This design was run with modified .lib files in place of the original ASAP7 PDK's. Gate delays, capacitances and power were changed (see the excerpt below), so these are not the results of the original ASAP7. The PDK's .lef, .gds and wire RC files are unchanged.

==> src/rtl/store_pkg.sv <==
// Shared types and byte-lane helpers for the store-size write stage.
package store_pkg;

  typedef enum logic [1:0] {
    SZ_D = 2'b00,
    SZ_W = 2'b01,
    SZ_H = 2'b10,
    SZ_B = 2'b11
  } size_e;

  typedef enum logic [1:0] {
    IDLE = 2'b00,
    RD   = 2'b01,
    WR   = 2'b10,
    ERR  = 2'b11
  } state_e;

  localparam int unsigned CntW = 3;

  // Index of the lowest byte lane touched by a store of this size.
  function automatic logic [2:0] lane_base(size_e sz, logic [2:0] off);
    logic [2:0] base;
    unique case (sz)
      SZ_D:    base = 3'd0;
      SZ_W:    base = {off[2], 2'b00};
      SZ_H:    base = {off[2:1], 1'b0};
      default: base = off;
    endcase
    return base;
  endfunction

  function automatic logic [7:0] byte_mask(size_e sz, logic [2:0] off);
    logic [7:0] width_mask;
    unique case (sz)
      SZ_D:    width_mask = 8'hFF;
      SZ_W:    width_mask = 8'h0F;
      SZ_H:    width_mask = 8'h03;
      default: width_mask = 8'h01;
    endcase
    return width_mask << lane_base(sz, off);
  endfunction

  function automatic logic is_misaligned(size_e sz, logic [2:0] off);
    logic bad;
    unique case (sz)
      SZ_D:    bad = |off;
      SZ_W:    bad = |off[1:0];
      SZ_H:    bad = off[0];
      default: bad = 1'b0;
    endcase
    return bad;
  endfunction

endpackage

==> src/rtl/store_size_unit_if.sv <==
// Request and data-memory signals of the store-size write stage.
interface store_size_unit_if #(
  parameter int unsigned ADDR_W = 64,
  parameter int unsigned DATA_W = 64
);
  logic              start;
  logic [1:0]        tam;
  logic [ADDR_W-1:0] addr;
  logic [DATA_W-1:0] wdata;
  logic [DATA_W-1:0] mem_rdata;
  logic [ADDR_W-1:0] mem_addr;
  logic [DATA_W-1:0] mem_wdata;
  logic              mem_we;
  logic              busy;
  logic              done;
  logic              misalign;

  // Sequencer plus memory side.
  modport master (
    output start, tam, addr, wdata, mem_rdata,
    input  mem_addr, mem_wdata, mem_we, busy, done, misalign
  );

  // Store unit side.
  modport slave (
    input  start, tam, addr, wdata, mem_rdata,
    output mem_addr, mem_wdata, mem_we, busy, done, misalign
  );
endinterface

==> src/rtl/store_merge.sv <==
// Combinational little-endian byte-lane merge of store data into the old doubleword.
module store_merge
  import store_pkg::*;
(
  input  size_e       size_i,
  input  logic [2:0]  offset_i,
  input  logic [63:0] old_i,
  input  logic [63:0] new_i,
  output logic [63:0] merged_o
);

  logic [7:0]  mask;
  logic [63:0] shifted;

  always_comb begin
    mask     = byte_mask(size_i, offset_i);
    // Store data sits in the low bytes; move it up to the first target lane.
    shifted  = new_i << {lane_base(size_i, offset_i), 3'b000};
    merged_o = old_i;
    for (int i = 0; i < 8; i++) begin
      if (mask[i]) begin
        merged_o[8*i +: 8] = shifted[8*i +: 8];
      end
    end
  end

endmodule

==> src/rtl/store_size_unit.sv <==
// Store-size write stage: read-modify-write for sw/sh/sb, direct write for sd.
module store_size_unit
  import store_pkg::*;
#(
  parameter int unsigned ADDR_W     = 64,
  parameter int unsigned DATA_W     = 64,
  parameter int unsigned MEM_RD_LAT = 1
) (
  input logic              clk,
  input logic              reset,
  store_size_unit_if.slave bus
);

  state_e            state_q, state_d;
  logic [CntW-1:0]   cnt_q, cnt_d;
  logic [ADDR_W-1:0] addr_q, addr_d;
  logic [DATA_W-1:0] wdata_q, wdata_d;
  logic [DATA_W-1:0] old_q, old_d;
  size_e             size_q, size_d;
  logic [DATA_W-1:0] merged;

  always_ff @(posedge clk or posedge reset) begin
    if (reset) begin
      state_q <= IDLE;
      cnt_q   <= '0;
      addr_q  <= '0;
      wdata_q <= '0;
      old_q   <= '0;
      size_q  <= SZ_D;
    end else begin
      state_q <= state_d;
      cnt_q   <= cnt_d;
      addr_q  <= addr_d;
      wdata_q <= wdata_d;
      old_q   <= old_d;
      size_q  <= size_d;
    end
  end

  always_comb begin
    state_d = state_q;
    cnt_d   = cnt_q;
    addr_d  = addr_q;
    wdata_d = wdata_q;
    old_d   = old_q;
    size_d  = size_q;
    unique case (state_q)
      IDLE: begin
        if (bus.start) begin
          addr_d  = bus.addr;
          wdata_d = bus.wdata;
          size_d  = size_e'(bus.tam);
          if (is_misaligned(size_e'(bus.tam), bus.addr[2:0])) begin
            state_d = ERR;
          end else if (size_e'(bus.tam) == SZ_D) begin
            state_d = WR;
          end else begin
            state_d = RD;
            cnt_d   = CntW'(1);
          end
        end
      end
      RD: begin
        if (cnt_q == CntW'(MEM_RD_LAT)) begin
          old_d   = bus.mem_rdata;
          state_d = WR;
        end else begin
          cnt_d = cnt_q + CntW'(1);
        end
      end
      WR:      state_d = IDLE;
      default: state_d = IDLE;
    endcase
  end

  // sd also goes through the merge: its mask covers all eight lanes.
  store_merge u_merge (
    .size_i   (size_q),
    .offset_i (addr_q[2:0]),
    .old_i    (old_q),
    .new_i    (wdata_q),
    .merged_o (merged)
  );

  always_comb begin
    bus.busy      = (state_q != IDLE);
    bus.mem_we    = (state_q == WR);
    bus.done      = (state_q == WR) || (state_q == ERR);
    bus.misalign  = (state_q == ERR);
    bus.mem_addr  = '0;
    bus.mem_wdata = '0;
    if ((state_q == RD) || (state_q == WR)) begin
      bus.mem_addr = {addr_q[ADDR_W-1:3], 3'b000};
    end
    if (state_q == WR) begin
      bus.mem_wdata = merged;
    end
  end

endmodule

==> src/flat_wrapper.sv <==
// flat-port wrapper written by rule: the top's interface ports become plain ports
module store_size_unit_flat import store_pkg::*;
#(
  parameter int unsigned ADDR_W     = 64,
  parameter int unsigned DATA_W     = 64,
  parameter int unsigned MEM_RD_LAT = 1
)
  (clk, reset, bus_start, bus_tam, bus_addr, bus_wdata, bus_mem_rdata, bus_mem_addr, bus_mem_wdata, bus_mem_we, bus_busy, bus_done, bus_misalign);
  store_size_unit_if #(.ADDR_W(ADDR_W), .DATA_W(DATA_W)) bus_i ();
  input logic clk;
  input logic reset;
  input wire logic [$bits(bus_i.start)-1:0] bus_start;
  input wire logic [$bits(bus_i.tam)-1:0] bus_tam;
  input wire logic [$bits(bus_i.addr)-1:0] bus_addr;
  input wire logic [$bits(bus_i.wdata)-1:0] bus_wdata;
  input wire logic [$bits(bus_i.mem_rdata)-1:0] bus_mem_rdata;
  output wire logic [$bits(bus_i.mem_addr)-1:0] bus_mem_addr;
  output wire logic [$bits(bus_i.mem_wdata)-1:0] bus_mem_wdata;
  output wire logic [$bits(bus_i.mem_we)-1:0] bus_mem_we;
  output wire logic [$bits(bus_i.busy)-1:0] bus_busy;
  output wire logic [$bits(bus_i.done)-1:0] bus_done;
  output wire logic [$bits(bus_i.misalign)-1:0] bus_misalign;
  assign bus_i.start = bus_start;
  assign bus_i.tam = bus_tam;
  assign bus_i.addr = bus_addr;
  assign bus_i.wdata = bus_wdata;
  assign bus_i.mem_rdata = bus_mem_rdata;
  assign bus_mem_addr = bus_i.mem_addr;
  assign bus_mem_wdata = bus_i.mem_wdata;
  assign bus_mem_we = bus_i.mem_we;
  assign bus_busy = bus_i.busy;
  assign bus_done = bus_i.done;
  assign bus_misalign = bus_i.misalign;
  store_size_unit #(.ADDR_W(ADDR_W), .DATA_W(DATA_W), .MEM_RD_LAT(MEM_RD_LAT)) u_core (.clk(clk), .reset(reset), .bus(bus_i));
endmodule
==> config.mk <==
export PLATFORM = asap7
export DESIGN_NAME = store_size_unit_flat
export DESIGN_NICKNAME = d
export VERILOG_FILES = /design/src/rtl/store_pkg.sv /design/src/rtl/store_size_unit_if.sv /design/src/rtl/store_merge.sv /design/src/rtl/store_size_unit.sv /design/src/flat_wrapper.sv
export SDC_FILE = /design/constraint.sdc
export NUM_CORES = 1
export LEC_CHECK = 0
export ABC_AREA = 1
export BUFFER_PORTS_ARGS = -buffer_cell BUFx4_ASAP7_75t_R
export CELL_PAD_IN_SITES_DETAIL_PLACEMENT = 2
export CELL_PAD_IN_SITES_GLOBAL_PLACEMENT = 2
export CORE_MARGIN = 2
export CORE_UTILIZATION = 36
export CORNER = TC
export DETAILED_ROUTE_END_ITERATION = 12
export GPL_TIMING_DRIVEN = 1
export PLACE_DENSITY_LB_ADDON = 0.1
export SYNTH_ARGS = -nofsm -noshare
export SYNTH_HDL_FRONTEND = slang
export SYNTH_SLANG_ARGS = --single-unit
export TC_NLDM_LIB_FILES = /design/modified/asap7sc7p5t_AO_RVT_TT_nldm_211120.lib /design/modified/asap7sc7p5t_INVBUF_RVT_TT_nldm_220122.lib /design/modified/asap7sc7p5t_OA_RVT_TT_nldm_211120.lib /design/modified/asap7sc7p5t_SIMPLE_RVT_TT_nldm_211120.lib /design/modified/asap7sc7p5t_SEQ_RVT_TT_nldm_220123.lib
==> constraint.sdc <==
# times in ps, capacitances in fF
create_clock -name clk -period 930 [get_ports clk]
set_input_delay 93 -clock clk [delete_from_list [all_inputs] [get_ports clk]]
set_output_delay 93 -clock clk [all_outputs]
set_load 3 [all_outputs]
==> asap7_excerpts/config.mk <==
# From asap7/config.mk (excerpt)
# The design's config.mk overrides what is set with ?=.
export DONT_USE_CELLS          = *x1p*_ASAP7* *xp*_ASAP7*
export DONT_USE_CELLS          += SDF* ICG*
export IO_PLACER_H             ?= M4
export IO_PLACER_V             ?= M5
export PLACE_DENSITY ?= 0.60
export MIN_ROUTING_LAYER       ?= M2
export MIN_CLK_ROUTING_LAYER   ?= M4
export MAX_ROUTING_LAYER       ?= M7
==> asap7_excerpts/tech.lef <==
# From asap7/lef/asap7_tech_1x_201209.lef (excerpt)
LAYER M1
  TYPE ROUTING ;
  DIRECTION VERTICAL ;
  PITCH 0.036 ;
  WIDTH 0.018 ;
END M1
LAYER M2
  TYPE ROUTING ;
  DIRECTION HORIZONTAL ;
  WIDTH 0.018 ;
  PITCH 0.045 0.036 ;
END M2
LAYER M3
  TYPE ROUTING ;
  DIRECTION VERTICAL ;
  PITCH 0.036 ;
  WIDTH 0.018 ;
END M3
LAYER M4
  TYPE ROUTING ;
  DIRECTION HORIZONTAL ;
  PITCH 0.048 ;
  WIDTH 0.024 ;
END M4
LAYER M5
  TYPE ROUTING ;
  DIRECTION VERTICAL ;
  PITCH 0.048 ;
  WIDTH 0.024 ;
END M5
LAYER M6
  TYPE ROUTING ;
  DIRECTION HORIZONTAL ;
  PITCH 0.064 ;
  WIDTH 0.032 ;
END M6
LAYER M7
  TYPE ROUTING ;
  DIRECTION VERTICAL ;
  PITCH 0.064 ;
  WIDTH 0.032 ;
  TYPE ROUTING ;
  DIRECTION VERTICAL ;
END M7
# From asap7/lef/asap7sc7p5t_28_R_1x_220121a.lef (excerpt)
SITE asap7sc7p5t
  CLASS CORE ;
  SIZE 0.054 BY 0.270 ;
END asap7sc7p5t
==> asap7_excerpts/setRC.tcl <==
# From asap7/setRC.tcl (excerpt)
# Resistance in kohm and capacitance in fF, per um of wire. Final timing uses extracted values instead.
set_layer_rc -layer M2 -resistance 4.62311E-02 -capacitance 1.84542E-01
set_layer_rc -layer M3 -resistance 3.63251E-02 -capacitance 1.53955E-01
set_layer_rc -layer M4 -resistance 2.03083E-02 -capacitance 1.89434E-01
set_layer_rc -layer M5 -resistance 1.93005E-02 -capacitance 1.71593E-01
set_layer_rc -layer M6 -resistance 1.18619E-02 -capacitance 1.76146E-01
set_layer_rc -layer M7 -resistance 1.25311E-02 -capacitance 1.47030E-01
set_wire_rc -signal -resistance 3.23151E-02 -capacitance 1.73323E-01
set_wire_rc -clock -resistance 5.13971E-02 -capacitance 1.44549E-01
==> asap7_excerpts/modified/cells.lib <==
/* Modified .lib (not the original ASAP7 values) */
/* An excerpt, not the whole library; the values are the modified ones that the flow read. Cells:
   for some kinds of gate, the type with the most total area after synthesis of run 1. It also
   covers part of the worst setup path after layout of run 1. Delay tables are given for some arcs
   of that path, cut to the rows and columns near its slews and loads. Further tables are examples,
   with their first few index points only. All files have the units and conditions of the first.
   Other cells, attributes and tables are omitted. */
/* /design/modified/asap7sc7p5t_AO_RVT_TT_nldm_211120.lib (modified) */
library (asap7sc7p5t_AO_RVT_TT_nldm_211120) {
  delay_model : table_lookup;
  capacitive_load_unit (1,ff);
  leakage_power_unit : "1pW";
  time_unit : "1ps";
  voltage_unit : "1V";
  input_threshold_pct_fall : 50;
  input_threshold_pct_rise : 50;
  nom_voltage : 0.7;
  output_threshold_pct_fall : 50;
  output_threshold_pct_rise : 50;
  slew_lower_threshold_pct_fall : 10;
  slew_lower_threshold_pct_rise : 10;
  slew_upper_threshold_pct_fall : 90;
  slew_upper_threshold_pct_rise : 90;
  lu_table_template (delay_template_7x7_x1) {
    variable_1 : input_net_transition;
    variable_2 : total_output_net_capacitance;
  }
  power_lut_template (power_template_7x7_x1) {
    variable_1 : input_transition_time;
    variable_2 : total_output_net_capacitance;
  }
  cell (AO21x1_ASAP7_75t_R) {
    area : 0.08748;
    leakage_power () {
      value : 95.8531;
    }
    pin (Y) {
      direction : output;
      function : "(A1 * A2) + (B)";
      timing () {
        related_pin : "A1";
        timing_sense : positive_unate;
        timing_type : combinational;
        cell_rise (delay_template_7x7_x1) {
          index_1 ("5, 10, 20");
          index_2 ("0.72, 1.44");
          values ( \
            "12.6214, 15.0986", \
            "13.46, 15.9361", \
            "15.0005, 17.4792" \
          );
        }
      }
      internal_power () {
        related_pin : "B";
        when : "(!A1 * !A2)";
        rise_power (power_template_7x7_x1) {
          index_1 ("5, 10");
          index_2 ("0.72, 1.44");
          values ( \
            "0.068729, 0.0714857", \
            "0.0659002, 0.0685012" \
          );
        }
      }
    }
    pin (A1) {
      direction : input;
      capacitance : 0.722832;
      rise_capacitance : 0.722832;
      fall_capacitance : 0.711723;
    }
    pin (A2) {
      direction : input;
      capacitance : 0.741026;
      rise_capacitance : 0.741026;
      fall_capacitance : 0.740493;
    }
    pin (B) {
      direction : input;
      capacitance : 0.741958;
      rise_capacitance : 0.733863;
      fall_capacitance : 0.741958;
    }
  }
}
/* /design/modified/asap7sc7p5t_INVBUF_RVT_TT_nldm_220122.lib (modified) */
library (asap7sc7p5t_INVBUF_RVT_TT_nldm_211120) {
  lu_table_template (delay_template_7x7_x1) {
    variable_1 : input_net_transition;
    variable_2 : total_output_net_capacitance;
  }
  cell (BUFx2_ASAP7_75t_R) {
    area : 0.0729;
    leakage_power () {
      value : 143.247;
    }
    pin (Y) {
      direction : output;
      function : "A";
    }
    pin (A) {
      direction : input;
      capacitance : 0.560993;
      rise_capacitance : 0.560993;
      fall_capacitance : 0.560941;
    }
  }
  cell (BUFx6f_ASAP7_75t_R) {
    area : 0.1458;
    pin (Y) {
      direction : output;
      function : "A";
      timing () {
        related_pin : "A";
        timing_sense : positive_unate;
        timing_type : combinational;
        cell_rise (delay_template_7x7_x1) {
          index_1 ("160, 320");
          index_2 ("23.04, 46.08, 92.16");
          values ( \
            "51.4299, 65.6346, 94.0332", \
            "62.932, 77.0597, 105.337" \
          );
        }
      }
    }
    pin (A) {
      direction : input;
      capacitance : 1.26301;
      rise_capacitance : 1.26177;
      fall_capacitance : 1.26301;
    }
  }
  cell (INVx1_ASAP7_75t_R) {
    area : 0.04374;
    leakage_power () {
      value : 30.6953;
    }
    pin (Y) {
      direction : output;
      function : "!A";
    }
    pin (A) {
      direction : input;
      capacitance : 0.681921;
      rise_capacitance : 0.681921;
      fall_capacitance : 0.681612;
    }
  }
  cell (INVx2_ASAP7_75t_R) {
    area : 0.05832;
    pin (Y) {
      direction : output;
      function : "!A";
      timing () {
        related_pin : "A";
        timing_sense : negative_unate;
        timing_type : combinational;
        cell_rise (delay_template_7x7_x1) {
          index_1 ("20, 40, 80");
          index_2 ("1.44, 2.88, 5.76, 11.52");
          values ( \
            "8.85656, 11.8554, 16.6244, 25.6903", \
            "11.8951, 16.0668, 22.249, 31.6802", \
            "16.0199, 21.7941, 30.4802, 43.0952" \
          );
        }
      }
    }
    pin (A) {
      direction : input;
      capacitance : 1.31209;
      rise_capacitance : 1.31209;
      fall_capacitance : 1.31077;
    }
  }
}
/* /design/modified/asap7sc7p5t_OA_RVT_TT_nldm_211120.lib (modified) */
library (asap7sc7p5t_OA_RVT_TT_nldm_211120) {
  lu_table_template (delay_template_7x7_x1) {
    variable_1 : input_net_transition;
    variable_2 : total_output_net_capacitance;
  }
  cell (OAI21x1_ASAP7_75t_R) {
    area : 0.11664;
    leakage_power () {
      value : 85.4519;
    }
    pin (Y) {
      direction : output;
      function : "(!A1 * !A2) + (!B)";
      timing () {
        related_pin : "A1";
        timing_sense : negative_unate;
        timing_type : combinational;
        cell_rise (delay_template_7x7_x1) {
          index_1 ("5, 10, 20");
          index_2 ("0.72, 1.44, 2.88");
          values ( \
            "10.4349, 13.3132, 19.0256", \
            "11.9671, 14.8743, 20.6227", \
            "15.1452, 18.2032, 23.9716" \
          );
        }
      }
    }
    pin (A1) {
      direction : input;
      capacitance : 1.04566;
      rise_capacitance : 1.04566;
      fall_capacitance : 1.03123;
    }
    pin (A2) {
      direction : input;
      capacitance : 0.895347;
      rise_capacitance : 0.895347;
      fall_capacitance : 0.895277;
    }
    pin (B) {
      direction : input;
      capacitance : 1.17565;
      rise_capacitance : 1.17364;
      fall_capacitance : 1.17565;
    }
  }
}
/* /design/modified/asap7sc7p5t_SIMPLE_RVT_TT_nldm_211120.lib (modified) */
library (asap7sc7p5t_SIMPLE_RVT_TT_nldm_211120) {
  lu_table_template (delay_template_7x7_x1) {
    variable_1 : input_net_transition;
    variable_2 : total_output_net_capacitance;
  }
  power_lut_template (power_template_7x7_x1) {
    variable_1 : input_transition_time;
    variable_2 : total_output_net_capacitance;
  }
  cell (AND2x2_ASAP7_75t_R) {
    area : 0.08748;
    pin (Y) {
      direction : output;
      function : "(A * B)";
      timing () {
        related_pin : "B";
        timing_sense : positive_unate;
        timing_type : combinational;
        cell_rise (delay_template_7x7_x1) {
          index_1 ("20, 40, 80, 160, 320");
          index_2 ("1.44, 2.88, 5.76, 11.52, 23.04, 46.08, 92.16");
          values ( \
            "17.5858, 20.1983, 24.7893, 33.3682, 50.1237, 83.4667, 150.036", \
            "21.3055, 23.9819, 28.6258, 37.174, 53.9346, 87.2708, 153.853", \
            "26.2255, 28.931, 33.6104, 42.2552, 59.0961, 92.4574, 159.039", \
            "32.6936, 35.5479, 40.2578, 48.873, 65.766, 99.3435, 165.89", \
            "40.5349, 43.7871, 48.7293, 57.3281, 73.9891, 107.462, 174.213" \
          );
        }
      }
    }
    pin (A) {
      direction : input;
      capacitance : 0.695989;
      rise_capacitance : 0.695989;
      fall_capacitance : 0.676948;
    }
    pin (B) {
      direction : input;
      capacitance : 0.757904;
      rise_capacitance : 0.757476;
      fall_capacitance : 0.757904;
    }
  }
  cell (AND3x1_ASAP7_75t_R) {
    area : 0.08748;
    leakage_power () {
      value : 71.5396;
    }
    pin (Y) {
      direction : output;
      function : "(A * B * C)";
      internal_power () {
        related_pin : "C";
        rise_power (power_template_7x7_x1) {
          index_1 ("5, 10, 20");
          index_2 ("0.72, 1.44, 2.88");
          values ( \
            "0.0884578, 0.0923165, 0.0964638", \
            "0.085549, 0.0892308, 0.093403", \
            "0.0812606, 0.0846011, 0.0866736" \
          );
        }
      }
    }
    pin (A) {
      direction : input;
      capacitance : 0.849247;
      rise_capacitance : 0.848307;
      fall_capacitance : 0.849247;
    }
    pin (B) {
      direction : input;
      capacitance : 0.796342;
      rise_capacitance : 0.796342;
      fall_capacitance : 0.779185;
    }
    pin (C) {
      direction : input;
      capacitance : 0.795298;
      rise_capacitance : 0.795298;
      fall_capacitance : 0.776559;
    }
  }
  cell (NAND2x1_ASAP7_75t_R) {
    area : 0.08748;
    leakage_power () {
      value : 102.184;
    }
    pin (Y) {
      direction : output;
      function : "(!A) + (!B)";
    }
    pin (A) {
      direction : input;
      capacitance : 1.12881;
      rise_capacitance : 1.12881;
      fall_capacitance : 1.08753;
    }
    pin (B) {
      direction : input;
      capacitance : 1.12898;
      rise_capacitance : 1.12728;
      fall_capacitance : 1.12898;
    }
  }
  cell (NAND2x2_ASAP7_75t_R) {
    area : 0.1458;
    pin (Y) {
      direction : output;
      function : "(!A) + (!B)";
      timing () {
        related_pin : "B";
        timing_sense : negative_unate;
        timing_type : combinational;
        cell_rise (delay_template_7x7_x1) {
          index_1 ("80, 160, 320");
          index_2 ("11.52, 23.04, 46.08");
          values ( \
            "56.5628, 80.6752, 126.412", \
            "78.1989, 109.637, 157.541", \
            "108.106, 151.21, 214.544" \
          );
        }
      }
    }
    pin (A) {
      direction : input;
      capacitance : 2.19114;
      rise_capacitance : 2.19114;
      fall_capacitance : 2.1062;
    }
    pin (B) {
      direction : input;
      capacitance : 2.32505;
      rise_capacitance : 2.32348;
      fall_capacitance : 2.32505;
    }
  }
  cell (NOR2x1_ASAP7_75t_R) {
    area : 0.08748;
    leakage_power () {
      value : 86.1659;
    }
    pin (Y) {
      direction : output;
      function : "(!A * !B)";
      timing () {
        related_pin : "A";
        timing_sense : negative_unate;
        timing_type : combinational;
        cell_rise (delay_template_7x7_x1) {
          index_1 ("5, 10");
          index_2 ("0.72, 1.44");
          values ( \
            "13.1046, 17.066", \
            "15.2276, 19.2204" \
          );
        }
      }
    }
    pin (A) {
      direction : input;
      capacitance : 1.06144;
      rise_capacitance : 1.02157;
      fall_capacitance : 1.06144;
    }
    pin (B) {
      direction : input;
      capacitance : 1.07821;
      rise_capacitance : 1.07821;
      fall_capacitance : 1.07559;
    }
  }
  cell (OR3x1_ASAP7_75t_R) {
    area : 0.08748;
    leakage_power () {
      value : 63.2234;
    }
    pin (Y) {
      direction : output;
      function : "(A) + (B) + (C)";
      timing () {
        related_pin : "A";
        timing_sense : positive_unate;
        timing_type : combinational;
        cell_rise (delay_template_7x7_x1) {
          index_1 ("5, 10, 20");
          index_2 ("0.72, 1.44, 2.88");
          values ( \
            "17.6953, 21.7654, 29.5003", \
            "19.9239, 23.9864, 31.7335", \
            "23.7477, 27.82, 35.5756" \
          );
        }
      }
    }
    pin (A) {
      direction : input;
      capacitance : 0.621084;
      rise_capacitance : 0.621084;
      fall_capacitance : 0.618883;
    }
    pin (B) {
      direction : input;
      capacitance : 0.580715;
      rise_capacitance : 0.56883;
      fall_capacitance : 0.580715;
    }
    pin (C) {
      direction : input;
      capacitance : 0.581015;
      rise_capacitance : 0.568022;
      fall_capacitance : 0.581015;
    }
  }
  cell (TIEHIx1_ASAP7_75t_R) {
    area : 0.04374;
    leakage_power () {
      value : 0.587478;
    }
    pin (H) {
      direction : output;
      function : "1";
    }
  }
  cell (XOR2x2_ASAP7_75t_R) {
    area : 0.16038;
    leakage_power () {
      value : 179.471;
    }
    pin (Y) {
      direction : output;
      function : "(A * !B) + (!A * B)";
      timing () {
        related_pin : "A";
        timing_sense : positive_unate;
        timing_type : combinational;
        when : "!B";
        cell_rise (delay_template_7x7_x1) {
          index_1 ("5, 10");
          index_2 ("1.44, 2.88");
          values ( \
            "18.5898, 21.7426", \
            "19.5633, 22.7139" \
          );
        }
      }
    }
    pin (A) {
      direction : input;
      capacitance : 0.930045;
      rise_capacitance : 0.847538;
      fall_capacitance : 0.930045;
    }
    pin (B) {
      direction : input;
      capacitance : 0.981751;
      rise_capacitance : 0.981751;
      fall_capacitance : 0.97398;
    }
  }
}
/* /design/modified/asap7sc7p5t_SEQ_RVT_TT_nldm_220123.lib (modified) */
library (asap7sc7p5t_SEQ_RVT_TT_nldm_220123) {
  lu_table_template (delay_template_7x7) {
    variable_1 : input_net_transition;
    variable_2 : total_output_net_capacitance;
  }
  power_lut_template (passive_power_template_7x1) {
    variable_1 : input_transition_time;
  }
  cell (DFFASRHQNx1_ASAP7_75t_R) {
    area : 0.37908;
    leakage_power () {
      value : 201.988;
    }
    pin (QN) {
      direction : output;
      function : "IQN";
      timing () {
        related_pin : "CLK";
        timing_sense : non_unate;
        timing_type : rising_edge;
        cell_fall (delay_template_7x7) {
          index_1 ("10, 20, 40");
          index_2 ("1.44, 2.88, 5.76");
          values ( \
            "62.2522, 71.7032, 85.6695", \
            "65.7456, 75.1984, 89.1672", \
            "71.6372, 81.0929, 95.0658" \
          );
        }
      }
    }
    pin (CLK) {
      direction : input;
      capacitance : 0.675833;
      rise_capacitance : 0.675833;
      fall_capacitance : 0.6732;
      internal_power () {
        when : "(!D * !RESETN * !SETN * !QN)";
        rise_power (passive_power_template_7x1) {
          index_1 ("5, 10");
          values ( \
            "0.162879, 0.161106" \
          );
        }
      }
    }
    pin (D) {
      direction : input;
      capacitance : 0.820051;
      rise_capacitance : 0.820051;
      fall_capacitance : 0.815782;
    }
    pin (RESETN) {
      direction : input;
      capacitance : 1.08009;
      rise_capacitance : 1.08009;
      fall_capacitance : 1.07649;
    }
    pin (SETN) {
      direction : input;
      capacitance : 1.576;
      rise_capacitance : 1.57277;
      fall_capacitance : 1.576;
    }
    ff (IQN,IQNN) {
      clear : "!SETN";
      clocked_on : "CLK";
      next_state : "!D";
      preset : "!RESETN";
    }
  }
}
The following results are with the modified .lib, not the original.
* Word-level counts from Yosys, hierarchy flattened
Cells that the tools add are included.
Operators by class: equal/unequal tests 13, multiplexer cells 25, add/sub/neg operators 1, reductions and logical operators 13, shift-type cells 2
Operators by type and width (count):
- $mux W64 | 2
- $mux W8 | 8
- $shl A64 B6 Y64 | 1
- $pmux W8 S3 | 1
- $mux W3 | 4
- $pmux W3 S3 | 1
- $eq A2 B2 Y1 const B | 4
- $mux W2 | 4
- $ne A2 B2 Y1 const B | 4
- $shl A8 B3 Y8 | 1
- $eq A2 B1 Y1 const B | 3
- $logic_not A2 Y1 | 3
- $pmux W3 S2 | 1
- $reduce_and A2 Y1 | 3
- $reduce_and A5 Y1 | 1
- $pmux W2 S2 | 1
- $reduce_bool A2 Y1 | 2
- $add A3 B1 Y3 const B | 1
- $eq A3 B1 Y1 const B | 1
- $pmux W1 S3 | 1
- $reduce_or A3 Y1 | 1
- $logic_or A1 B1 Y1 | 2
- $mux W1 | 2
- $ne A2 B1 Y1 const B | 1
- $reduce_or A2 Y1 | 1
Word-level totals: output and inout bits 132, logic and storage cells 60, flip-flop bits (word level) 199

* Logic depth before layout (Yosys ltp)
Gate-level depths: netlist of run 1.
depth after elaboration 7, gate-level depth with buffers 9, depth with buffers taken out 7

* By module
From an unflattened synthesis of run 1, not the netlist that was laid out.
Second synthesis, totals: cell total of the unflattened synthesis 1612, area total of the unflattened synthesis 200.635 µm²
By module, submodules not included:
- store_size_unit | cells an instance 1048, instances 1, area an instance 145.581 µm²
- store_merge | cells an instance 564, instances 1, area an instance 55.054 µm²

* Least setup slack after synthesis of run 1
Ideal clock, no wire load.
path kind reg-to-output, from reg u_core.addr_q[0], to out bus_mem_wdata[22], buffers on the path 2, cell stages (with the launch flop) 8, slack 610.8 ps, arrival 226.2 ps, data required time 837.0 ps, cell sequence DFFASRHQNx1 -> INVx2 -> BUFx6f -> BUFx4f -> AND3x1 -> OAI21x1 -> NAND2x1 -> OA21x2
On the way: word-level cells in the longest chain between the ends 4, elaborated cells on any way between the ends 5, those cells by class shift (2); mux (3)
RTL lines:
- start, declared | RTL line store_size_unit.sv:16 | logic [ADDR_W-1:0] addr_q, addr_d;
- start signal, assigned | RTL line store_size_unit.sv:33 | addr_q <= addr_d;
- $pmux W3 S3 (*) | RTL line store_pkg.sv:23 | unique case (sz)
- $shl A64 B6 Y64 or $shl A8 B3 Y8 (tied branches) | RTL line store_merge.sv:18, store_pkg.sv:40
- $mux W8 (*) | RTL line store_merge.sv:21 | if (mask[i]) begin
- $mux W64 (*) | RTL line store_size_unit.sv:95 | if (state_q == WR) begin
- end, declared | RTL line flat_wrapper.sv:18 | output wire logic [$bits(bus_i.mem_wdata)-1:0] bus_mem_wdata;
Every way passes the cells marked *; elsewhere a longest branch is shown, timed or not.

* Final worst setup path of run 1
from reg u_core.state_q[1], to out bus_mem_addr[59]
On the way: word-level cells in the longest chain between the ends 3, elaborated cells on any way between the ends 4, those cells by class eq/ne (2); mux (1); reduce/logical (1)
RTL lines:
- start, declared | RTL line store_size_unit.sv:14 | state_e state_q, state_d;
- start signal, assigned | RTL line store_size_unit.sv:31 | state_q <= state_d;
- $eq A2 B1 Y1 or $eq A2 B2 Y1 (tied branches) | RTL line store_size_unit.sv:92 | if ((state_q == RD) || (state_q == WR)) begin
- $logic_or A1 B1 Y1 (*) | RTL line store_size_unit.sv:92
- $mux W64 (*) | RTL line store_size_unit.sv:92
- end, declared | RTL line flat_wrapper.sv:17 | output wire logic [$bits(bus_i.mem_addr)-1:0] bus_mem_addr;
Marks and branches as above.

* Cells and area after synthesis of run 1, for the excerpt's cell types
Instances and area:
- DFFASRHQNx1 | count 199, area 75.437 µm²
- AO21x1 | count 253, area 22.132 µm²
- AND3x1 | count 181, area 15.834 µm²
- OAI21x1 | count 113, area 13.180 µm²
- AND2x2 | count 90, area 7.873 µm²
- INVx1 | count 156, area 6.823 µm²
- BUFx2 | count 71, area 5.176 µm²
- NOR2x1 | count 57, area 4.986 µm²
- BUFx6f | count 12, area 1.750 µm²
- NAND2x1 | count 17, area 1.487 µm²
- NAND2x2 | count 3, area 0.437 µm²
- INVx2 | count 6, area 0.350 µm²
- OR3x1 | count 2, area 0.175 µm²
- XOR2x2 | count 1, area 0.160 µm²
- TIEHIx1 | count 1, area 0.044 µm²
- types not in the excerpt (21) | count 267, area 31.157 µm²
- total | count 1429, area 187.003 µm²

* Cell delays on the worst setup path of the routed design of run 1
Extracted parasitics: loads include the wires, and delays are computed at the effective capacitance, not at the whole load.
Launch: path kind reg-to-output, clock arrival at the launching flip-flop 77.9 ps
Arcs:
- DFFASRHQNx1 | arc CLK -> QN, edges rise -> fall, wire delay to the input 0.0 ps, input slew 15.7 ps, fanout 5, output load 4.63 fF, arc delay 82.1 ps
- INVx2 | arc A -> Y, edges fall -> rise, wire delay to the input 0.1 ps, input slew 53.9 ps, fanout 4, output load 3.16 fF, arc delay 18.6 ps
- AND2x2 | arc B -> Y, edges rise -> rise, wire delay to the input 0.2 ps, input slew 21.9 ps, fanout 32, output load 38.32 fF, arc delay 62.3 ps
- INVx2 | arc A -> Y, edges rise -> fall, wire delay to the input 0.9 ps, input slew 141.0 ps, fanout 35, output load 35.91 fF, arc delay 73.3 ps
- NAND2x2 | arc B -> Y, edges fall -> rise, wire delay to the input 1.5 ps, input slew 136.8 ps, fanout 29, output load 28.29 fF, arc delay 105.9 ps
- BUFx6f | arc A -> Y, edges rise -> rise, wire delay to the input 12.0 ps, input slew 163.3 ps, fanout 33, output load 32.24 fF, arc delay 46.7 ps
- AND2x2 | arc B -> Y, edges rise -> rise, wire delay to the input 24.4 ps, input slew 91.1 ps, fanout 1, output load 0.75 fF, arc delay 25.8 ps
- BUFx4 | arc A -> Y, edges rise -> rise, wire delay to the input 0.1 ps, input slew 8.3 ps, fanout 1, output load 3.33 fF, arc delay 23.2 ps
At the end point: arrival 555.5 ps, data required time 837.0 ps, slack 281.5 ps

The following results are with the modified .lib, not the original.
==> flow_summary.toml, run 1 <==
[route]
wl_per_cell_um = 3.07
drt_iter0_drc = 299
via_count = 15161
drc = 0
ant_nets = 0
wirelength_um = 6270
via_per_inst = 7.43
dr.pass1.iters = 4

[yosys]
syn_inst = 1429
yosysSeqAreaShare_pct = 40.3
ys_ff_latch = 199
netlist_area_sq_um = 187
syn_area_per_cell_sq_um = 0.131
yosys_warnings = 1
synth.distinct_cells = 36

[timing]
timing.hold.ws_ps = 30.8
worstMarginPinSlew_ps = 329
setup_tns_ps = 0
rsz0062_at_grt = "no"
hold_violations = 0
finalCritPeriodShare_pct = 69.7
clock.fmax_mhz = 1540
relSlewSlack_pct = -2.74
fin_crit_ps = 648
setup_slack_ps = 282
drv_slew = 31
setup_viol = 0
clock_skew_ps = 6.63

[job]
maxCapViolCount = 0

[clock_tree]
cts_tree = "done"
cts_buffers = 17
cts_sinks = 199
htree_levels = 4
postCtsSetupRepairBufs = 0
clk_latency_ps = 79
clock-root-buffer = "BUFx8"
cts_resized = 0
path_clk_slew_ps = 21
clock_path_buffers = 2
hold_buffers = 0

[status]
violations = "max-slew violations"
status = "complete, but fails checks"

[final_layout]
layout-drive-gt1-share_pct = 27.6
mostFrequentLayoutCells = "BUFx4, AO21x1, DFFASRHQNx1, TIEHIx1, AND3x1"
fin_util_pct = 45.4
fillers = 3355
stdcell_area_sq_um = 231
syn2layout_area_growth_pct = 23.7
stdcell_count = 2041
diodes = 0
num-nets-final = 2060
mostFrequentLayoutCell = "BUFx4"

[placement]
placed_cell_area_sq_um = 224
pre_cts_ws_ps = 372
gp_congestion = 0.590
hpwlAfterDp_um = 4800
post-place-cells = 2009
port_buffers = 325

[power]
power_density_nw_per_um2 = 7270
peakVddDrop_mv = 3.09
p_leak_nw = 146
power.total_mw = 1.68

[worst_hold_path]
hold_path_class = "in -> reg"
hold_start = "bus_mem_rdata[58]"

[worst_setup_path]
startpoint = "u_core.state_q[1]$_DFFE_PP0P_"
worstSetupPathType = "reg -> out"
r2r-start = "u_core.state_q[1]$_DFFE_PP0P_"
cp_max_fo = 35
crit_required_ps = 837
start_kind = "flip-flop"
cp.arrival_ps = 555
endpoint_kind = "output port"

[floorplanning]
die_area_sq_um = 718
die-width_um = 26.8
ios = 329
start_util_pct = 36.7
core-area_sq_um = 509
num_rows = 83
die_y_um = 26.8

[global_routing]
first_global_vias = 14342
grt_max_degree = 115
grt_pass1_wl_um = 9140
grt_use_total_pct = 10.3
grt_overflow = 0
==> path summary, 6_finish.rpt <==
kind,endpoint,slack [ps],depth (start not counted)
setup / recovery,bus_mem_addr[59],282,7
hold / removal,u_core.old_q[58]$_DFFE_PP0P_,31,2
setup reg to reg,u_core.wdata_q[47]$_DFFE_PP0P_,472,5
hold reg to reg,u_core.old_q[54]$_DFFE_PP0P_,60,1
max in group asynchronous,u_core.addr_q[4]$_DFFE_PP0P_,711,3
min in group asynchronous,u_core.old_q[3]$_DFFE_PP0P_,33,2
==> sequential cells by signal, summed over array words and instances (netlist names) <==
name            cells
u_core.addr_q      64
u_core.wdata_q     64
u_core.size_q       2
u_core.state_q      2
u_core.cnt_q        3
u_core.old_q       64
==> logic make-up (layout without fill, tap and decap cells) <==
| kind of cell | count (synthesis) | count (layout) | synth area share (%) |
|---|---|---|---|
| flops | 199 | 199 | 40.3 |
| other cells | 2 | 202 | 0.0468 |
| xor+xnor | 1 | 1 | 0.0858 |
| simple gates | 397 | 397 | 19.4 |
| compound gates | 539 | 539 | 30.0 |
| buf+inv | 291 | 537 | 10.2 |
==> synth_stat cells (all sizes together) <==
library cell / number / area, sq um
AND2: 95 / 8.60
AND3: 184 / 16.3
AND4: 34 / 3.47
AND5: 1 / 0.117
AO21: 253 / 22.1
AO211: 6 / 1.40
AO32: 1 / 0.117
AOI21: 135 / 15.7
AOI211: 4 / 0.700
BUF: 123 / 11.4
DFFASRHQN: 199 / 75.4
INV: 168 / 7.64
NAND2: 20 / 1.92
NAND3: 2 / 0.321
NOR2: 58 / 5.13
OA21: 26 / 2.65
OAI21: 113 / 13.2
OAI22: 1 / 0.146
OR3: 3 / 0.277
TIEHI: 1 / 0.0437
TIELO: 1 / 0.0437
XOR2: 1 / 0.160
==> routing by layer <==
| layer | global-route usage [%] | share of wire [%] | wire, um |
|---|---|---|---|
| M2 | 22.7 | 40 | 2480 |
| M3 | 18.9 | 44 | 2790 |
| M4 | 5.40 | 10 | 647 |
| M5 | 4.01 | 5.6 | 351 |
| M7 | 0 | 0 | 0 |
| M6 | 0 | 0 | 0 |
==> worst max-delay path, cell delays in order (launching register included) <==
cell         delay [ps]
DFFASRHQNx1          82
INVx2                19
AND2x2               62
INVx2                73
NAND2x2             106
BUFx6f               47
AND2x2               26
BUFx4                23
==> where the power goes <==
group / total [mW] / switching, mW / internal, mW
logic: 1.12 / 0.806 / 0.316
clock network: 0.206 / 0.138 / 0.0680
registers: 0.354 / 0.0926 / 0.262
total: 1.68 / 1.04 / 0.646
==> area by class of cell <==
cell class                 count  area [sq um]  share of cell area, %
tie                          202          8.84                   3.82
multi-input combinational    937          92.4                   40.0
clock inverter                14          1.82                  0.788
inverter                     168          7.71                   3.33
tap                          166          4.84                   2.09
clock buffer                  17          5.31                   2.29
timing repair buffer         338          34.9                   15.1
sequential                   199          75.4                   32.6
Note: power is estimated with default switching activity, not from simulation.
==> inputs of run 2 (changes only) <==
--- a/config.mk
+++ b/config.mk
@@ -10,7 +10,7 @@
 export CELL_PAD_IN_SITES_DETAIL_PLACEMENT = 2
 export CELL_PAD_IN_SITES_GLOBAL_PLACEMENT = 2
 export CORE_MARGIN = 2
-export CORE_UTILIZATION = 36
+export CORE_UTILIZATION = 32
 export CORNER = TC
 export DETAILED_ROUTE_END_ITERATION = 12
 export GPL_TIMING_DRIVEN = 1
==> constraint.sdc (replaced) <==
# times in ps, capacitances in fF
create_clock -name clk -period 570 [get_ports clk]
set_input_delay 57 -clock clk [delete_from_list [all_inputs] [get_ports clk]]
set_output_delay 57 -clock clk [all_outputs]
set_load 3 [all_outputs]
The following results are with the modified .lib, not the original.
==> run 2 against run 1 <==
The flow now finishes without violations. Non-clock buffer count increased by 78. Die area increased by 11%. Worst setup slack got worse by 260 ps. Clock-buffer cell count unchanged. Hold slack got worse by 26 ps. Combinational power increased by 65%. Routed wire length increased by 4.9%. Critical endpoint is now bus_mem_wdata[22]. Design area increased by 2.5%. First-iteration DRC count increased by 29%. Register-to-register slack got worse by 290 ps. Via count increased by 1.7%. Sequential cell count unchanged.
==> flow_summary.toml, run 2 (synthesis gave the netlist of run 1 again) <==
[final_layout]
syn2layout_area_growth_pct = 26.8
layout-drive-gt1-share_pct = 30.3
fin_util_pct = 41.4
mostFrequentLayoutCells = "BUFx4, AO21x1, DFFASRHQNx1, TIEHIx1, AND3x1"
stdcell_area_sq_um = 237
diodes = 0
mostFrequentLayoutCell = "BUFx4"
num-nets-final = 2138
largest_registers = "u_core.addr_q (64), u_core.old_q (64), u_core.wdata_q (64)"

[floorplanning]
die_y_um = 28.2
ios = 329
die_area_sq_um = 794
die-width_um = 28.2
start_util_pct = 32.7
num_rows = 88
core-area_sq_um = 572

[power]
p_leak_nw = 152
power_frac_seq_pct = 21.0
power_density_nw_per_um2 = 11600
power.switching_mw = 1.70
peakVddDrop_mv = 3.62
internal_power_mw = 1.05
pwr-share-clk_pct = 11.8
switching_share_pct = 61.7
pwr-share-comb_pct = 67.2

[placement]
hpwlAfterDp_um = 5040
placed_cell_area_sq_um = 225
port_buffers = 325
gp_congestion = 0.591

[worst_setup_path]
reg2reg_slack_ps = 186
cp_max_fo = 44
worstSetupEndpoint = "bus_mem_wdata[22]"
cp.arrival_ps = 494
startpoint = "u_core.size_q[1]$_DFFE_PP0P_"
worstSetupPathType = "reg -> out"
r2r_cells = 5
crit_required_ps = 513
crit-reg2reg-capture = "u_core.old_q[26]$_DFFE_PP0P_"
start_kind = "flip-flop"
r2r-start = "u_core.state_q[0]$_DFFE_PP0P_"
endpoint_kind = "output port"

[worst_hold_path]
hold_start = "bus_addr[51]"
hold_path_class = "in -> reg"
holdPathStages = 3

[status]
status = "finished clean"

[route]
via_per_inst = 7.24
ant_nets = 0
drc = 0
drt_iter0_drc = 386
wl_per_cell_um = 3.09
dr.pass1.iters = 4
wirelength_um = 6580
via_count = 15424

[clock_tree]
cts_tree = "done"
cts_sinks = 199
clk_latency_ps = 81
clock-root-buffer = "BUFx8"
cts_buffers = 17
clock_path_buffers = 2
path_clk_slew_ps = 17
postCtsSetupRepairBufs = 0
htree_levels = 4

[timing]
finalCritPeriodShare_pct = 96.6
clock_skew_ps = 8.72
setup_viol = 0
worstMarginPinSlew_ps = 271
clock.fmax_mhz = 1820
drv_slew = 0
rsz0062_at_grt = "no"
hold_violations = 0
fin_crit_ps = 551
relSlewSlack_pct = 15.4
setup_tns_ps = 0

[global_routing]
grt_pass1_wl_um = 9580
first_global_vias = 14684
grt_overflow = 0
grt_max_degree = 113
grt_use_total_pct = 9.89

[job]
maxCapViolCount = 0
[run 2: routing by layer]
metal	routed length, um	vias up	track usage, %
M6	0	0	0
M3	3000	769	18.5
M4	660	203	4.88
M5	318	2	3.30
M1	-	5638	-
M7	0	-	0
M2	2600	8812	22.0
[run 2: worst min-delay path by stage]
stage | end | slack (ps)
final | u_core.addr_q[51]$_DFFE_PP0P_ | 5
after global routing | u_core.addr_q[51]$_DFFE_PP0P_ | 0.01
after CTS | u_core.addr_q[11]$_DFFE_PP0P_ | 0.02
after detailed placement | u_core.old_q[52]$_DFFE_PP0P_ | 61
after global placement | u_core.old_q[52]$_DFFE_PP0P_ | 59
after floorplan | u_core.old_q[49]$_DFFE_PP0P_ | 57
[run 2: final cells by class]
cell class                 count  area [sq um]
fill                        3706           335
clock buffer                  17          5.31
tap                          176          5.13
inverter                     168          7.76
tie                          202          8.84
timing repair buffer         416          40.8
clock inverter                14          1.43
multi-input combinational    937          92.4
sequential                   199          75.4
[run 2: stage by stage]
step | total power [mW] | setup slack [ps] | instances | hold WS [ps]
finish | 2.75 | 19.3 | 2129 | 5.04
global route | 2.88 | 1.25 | 2129 | 0.0104
CTS | 2.77 | 8.94 | 2113 | 0.0195
detailed placement | 2.44 | 101 | 2029 | 60.8
global placement | 2.42 | 101 | 2029 | 59.0
floorplan | 2.08 | 203 | 1629 | 57.3
[run 2: critical path: stages (launching register included)]
cell and delay, ps:
DFFASRHQNx1 77, INVx3 58, AND2x4 59, BUFx10 52, AOI21x1 20, OAI21x1 25, NAND2x1 26, OA21x2 30
BUFx4 26
[run 2: power by group through the flow]
stage	logic (mW)	registers [mW]	clock network [mW]
2_1_floorplan	1.52	0.558	0
3_3_place_gp	1.84	0.580	0
3_5_place_dp	1.85	0.585	0
4_1_cts	1.86	0.580	0.333
5_1_grt	1.94	0.590	0.347
6_report	1.85	0.577	0.326
[run 2: timing repair]
action	in CTS	in global routing
hold buffers	53	16
gates resized for setup	0	1
setup endpoints to repair	0	5
hold endpoints to repair	60	16
==> inputs of run 3 (changes only) <==
--- a/config.mk
+++ b/config.mk
@@ -9,12 +9,13 @@
 export BUFFER_PORTS_ARGS = -buffer_cell BUFx4_ASAP7_75t_R
 export CELL_PAD_IN_SITES_DETAIL_PLACEMENT = 2
 export CELL_PAD_IN_SITES_GLOBAL_PLACEMENT = 2
-export CORE_MARGIN = 2
+export CORE_MARGIN = 1
 export CORE_UTILIZATION = 32
 export CORNER = TC
 export DETAILED_ROUTE_END_ITERATION = 12
 export GPL_TIMING_DRIVEN = 1
-export PLACE_DENSITY_LB_ADDON = 0.1
+export PLACE_DENSITY = 0.78
+export RECOVER_POWER = 25
 export SYNTH_ARGS = -nofsm -noshare
 export SYNTH_HDL_FRONTEND = slang
 export SYNTH_SLANG_ARGS = --single-unit
The following results are with the modified .lib, not the original.
==> run 3 against run 2 <==
The run now ends with max-capacitance violations, max-slew violations unresolved. First-iteration DRC count down 36%. Die area down 14%. Sequential power about the same. Worst setup slack worse by 16 ps. Sequential share of layout area down 0.28 points. Register-to-register slack worse by 12 ps. Clock skew down 2.3 ps. Hold slack worse by 0.15 ps. Critical endpoint is now bus_mem_wdata[42].
==> flow_summary.toml, run 3 (synthesis gave the netlist of run 1 again) <==
[route]
dr.pass1.iters = 3
drc = 0
via_count = 15598
wirelength_um = 6140
via_per_inst = 7.34
wl_per_cell_um = 2.89
ant_nets = 0
drt_iter0_drc = 246

[final_layout]
mostFrequentLayoutCell = "BUFx4"
syn2layout_area_growth_pct = 27.9
layout-drive-gt1-share_pct = 30.3
num-nets-final = 2132
mostFrequentLayoutCells = "BUFx4, AO21x1, DFFASRHQNx1, TIEHIx1, AND3x1"
largest_registers = "u_core.addr_q (64), u_core.old_q (64), u_core.wdata_q (64)"
diodes = 0

[worst_setup_path]
start_kind = "flip-flop"
endpoint_kind = "output port"
startpoint = "u_core.size_q[1]$_DFFE_PP0P_"
r2r_cells = 7
critPathSlowestCell = "DFFASRHQNx1"
r2r-start = "u_core.state_q[0]$_DFFE_PP0P_"
reg2reg_slack_ps = 174
worstSetupPathType = "reg -> out"
crit_required_ps = 513
crit_family = "buffers and inverters"
crit-reg2reg-capture = "u_core.old_q[61]$_DFFE_PP0P_"
cp_max_fo = 50
cp.arrival_ps = 509
path_buf_inv = 3
slowest_delay_ps = 78
path_depth = 7
worstSetupEndpoint = "bus_mem_wdata[42]"
path_cells = "INVx3 > AND2x4 > INVx4 > OA21x2 > OAI21x1 > AOI21x1 > BUFx4"

[clock_tree]
clock-root-buffer = "BUFx8"
cts_tree = "done"
clock_path_buffers = 2
htree_levels = 4
cts_sinks = 199
cts_resized = 0
path_clk_slew_ps = 20
cts_buffers = 17
clk_latency_ps = 78

[floorplanning]
core-area_sq_um = 580
die_area_sq_um = 685
die-width_um = 26.2
die_y_um = 26.2
num_rows = 89
ios = 329
start_util_pct = 32.2

[placement]
pre_cts_ws_ps = 104
hpwlAfterDp_um = 4620
gp_congestion = 0.578
port_buffers = 325

[status]
status = "complete, but fails checks"
violations = "max-capacitance violations, max-slew violations"

[global_routing]
busiest_layer = "M2"
grtUsagem2_pct = 24.1
grt_pass1_wl_um = 9050
first_global_vias = 15019
grt_use_total_pct = 10.9
grt_use_m4_pct = 4.92
grt_overflow = 0
grt_use_m3_pct = 21.1
grt_max_degree = 108

[timing]
rsz0062_at_grt = "no"
clock.fmax_mhz = 1770
drv_slew = 121
finalCritPeriodShare_pct = 99.3
setup_tns_ps = 0
setup_viol = 0
fin_crit_ps = 566
setup_slack_ps = 3.71
hold_violations = 0
clock_skew_ps = 6.43
relSlewSlack_pct = -66.0
worstMarginPinSlew_ps = 531

[job]
maxCapViolCount = 1

[power]
power_density_nw_per_um2 = 11700
peakVddDrop_mv = 3.68
p_leak_nw = 153

[worst_hold_path]
hold_start = "bus_wdata[1]"
hold_path_class = "in -> reg"
==> run 3: cell count changes in the layout (fill, tap and decap cells not counted), moves of 2 or more <==
cell | previous run | this run
BUFx3 | 12 | 9
BUFx6f | 9 | 7
CKINVDCx10 | 0 | 2
CKINVDCx8 | 0 | 3
INVx1 | 159 | 156
INVx2 | 7 | 5
==> run 3: layer usage <==
| layer | wire length [um] | vias up | part of all wire (%) |
|---|---|---|---|
| M7 | 0 | - | 0 |
| M6 | 0 | 0 | 0 |
| M5 | 245 | 0 | 4.0 |
| M4 | 644 | 193 | 10 |
| M3 | 2900 | 834 | 47 |
| M2 | 2360 | 8944 | 38 |
| M1 | - | 5627 | - |
==> run 3: stage by stage <==
step                      std cells  hold slack, ps  util (%)  area, sq um  total power, mW
final                          2126            4.88      41.2          239             2.79
after global routing           2126           0.415      41.2          239             2.91
after CTS                      2116          0.0685      41.1          238             2.80
after detailed placement       2028            60.3      38.8          225             2.41
after global placement         2028            59.0      38.8          225             2.39
after floorplan                1629            57.3         -          196             2.08
==> run 3: cell type report <==
class	instances	area [sq um]
clock buffers	17	5.31
clock inverters	15	3.92
fillers	3624	341
inverters	168	7.67
multi-input cells	937	92.4
flip-flops and latches	199	75.4
well taps	178	5.19
tie cells	202	8.84
repair buffers	410	40.4
==> run 3: worst min-delay path by stage <==
| stage | endpoint | depth (start not counted) |
|---|---|---|
| 3_3_place_gp | u_core.old_q[52]$_DFFE_PP0P_ | 1 |
| 4_1_cts | u_core.addr_q[6]$_DFFE_PP0P_ | 3 |
| 5_1_grt | u_core.addr_q[52]$_DFFE_PP0P_ | 3 |
| 2_1_floorplan | u_core.old_q[49]$_DFFE_PP0P_ | 1 |
| 6_report | u_core.wdata_q[1]$_DFFE_PP0P_ | 3 |
| 3_5_place_dp | u_core.old_q[51]$_DFFE_PP0P_ | 1 |
==> run 3: timing repair <==
item,4_1_cts,5_1_grt
endpoints found under the hold margin,79,9
hold buffers,56,9
setup buffers,0,0
==> run 3: report_power, final <==
part | internal [mW] | total [mW] | switching (mW)
registers | 0.427 | 0.578 | 0.151
logic | 0.519 | 1.84 | 1.32
clock network | 0.120 | 0.374 | 0.254
==> run 3: tightest hold or removal path, cell delays in order <==
cell	delay (ps)
BUFx4	20
AND3x1	12
AO21x1	13
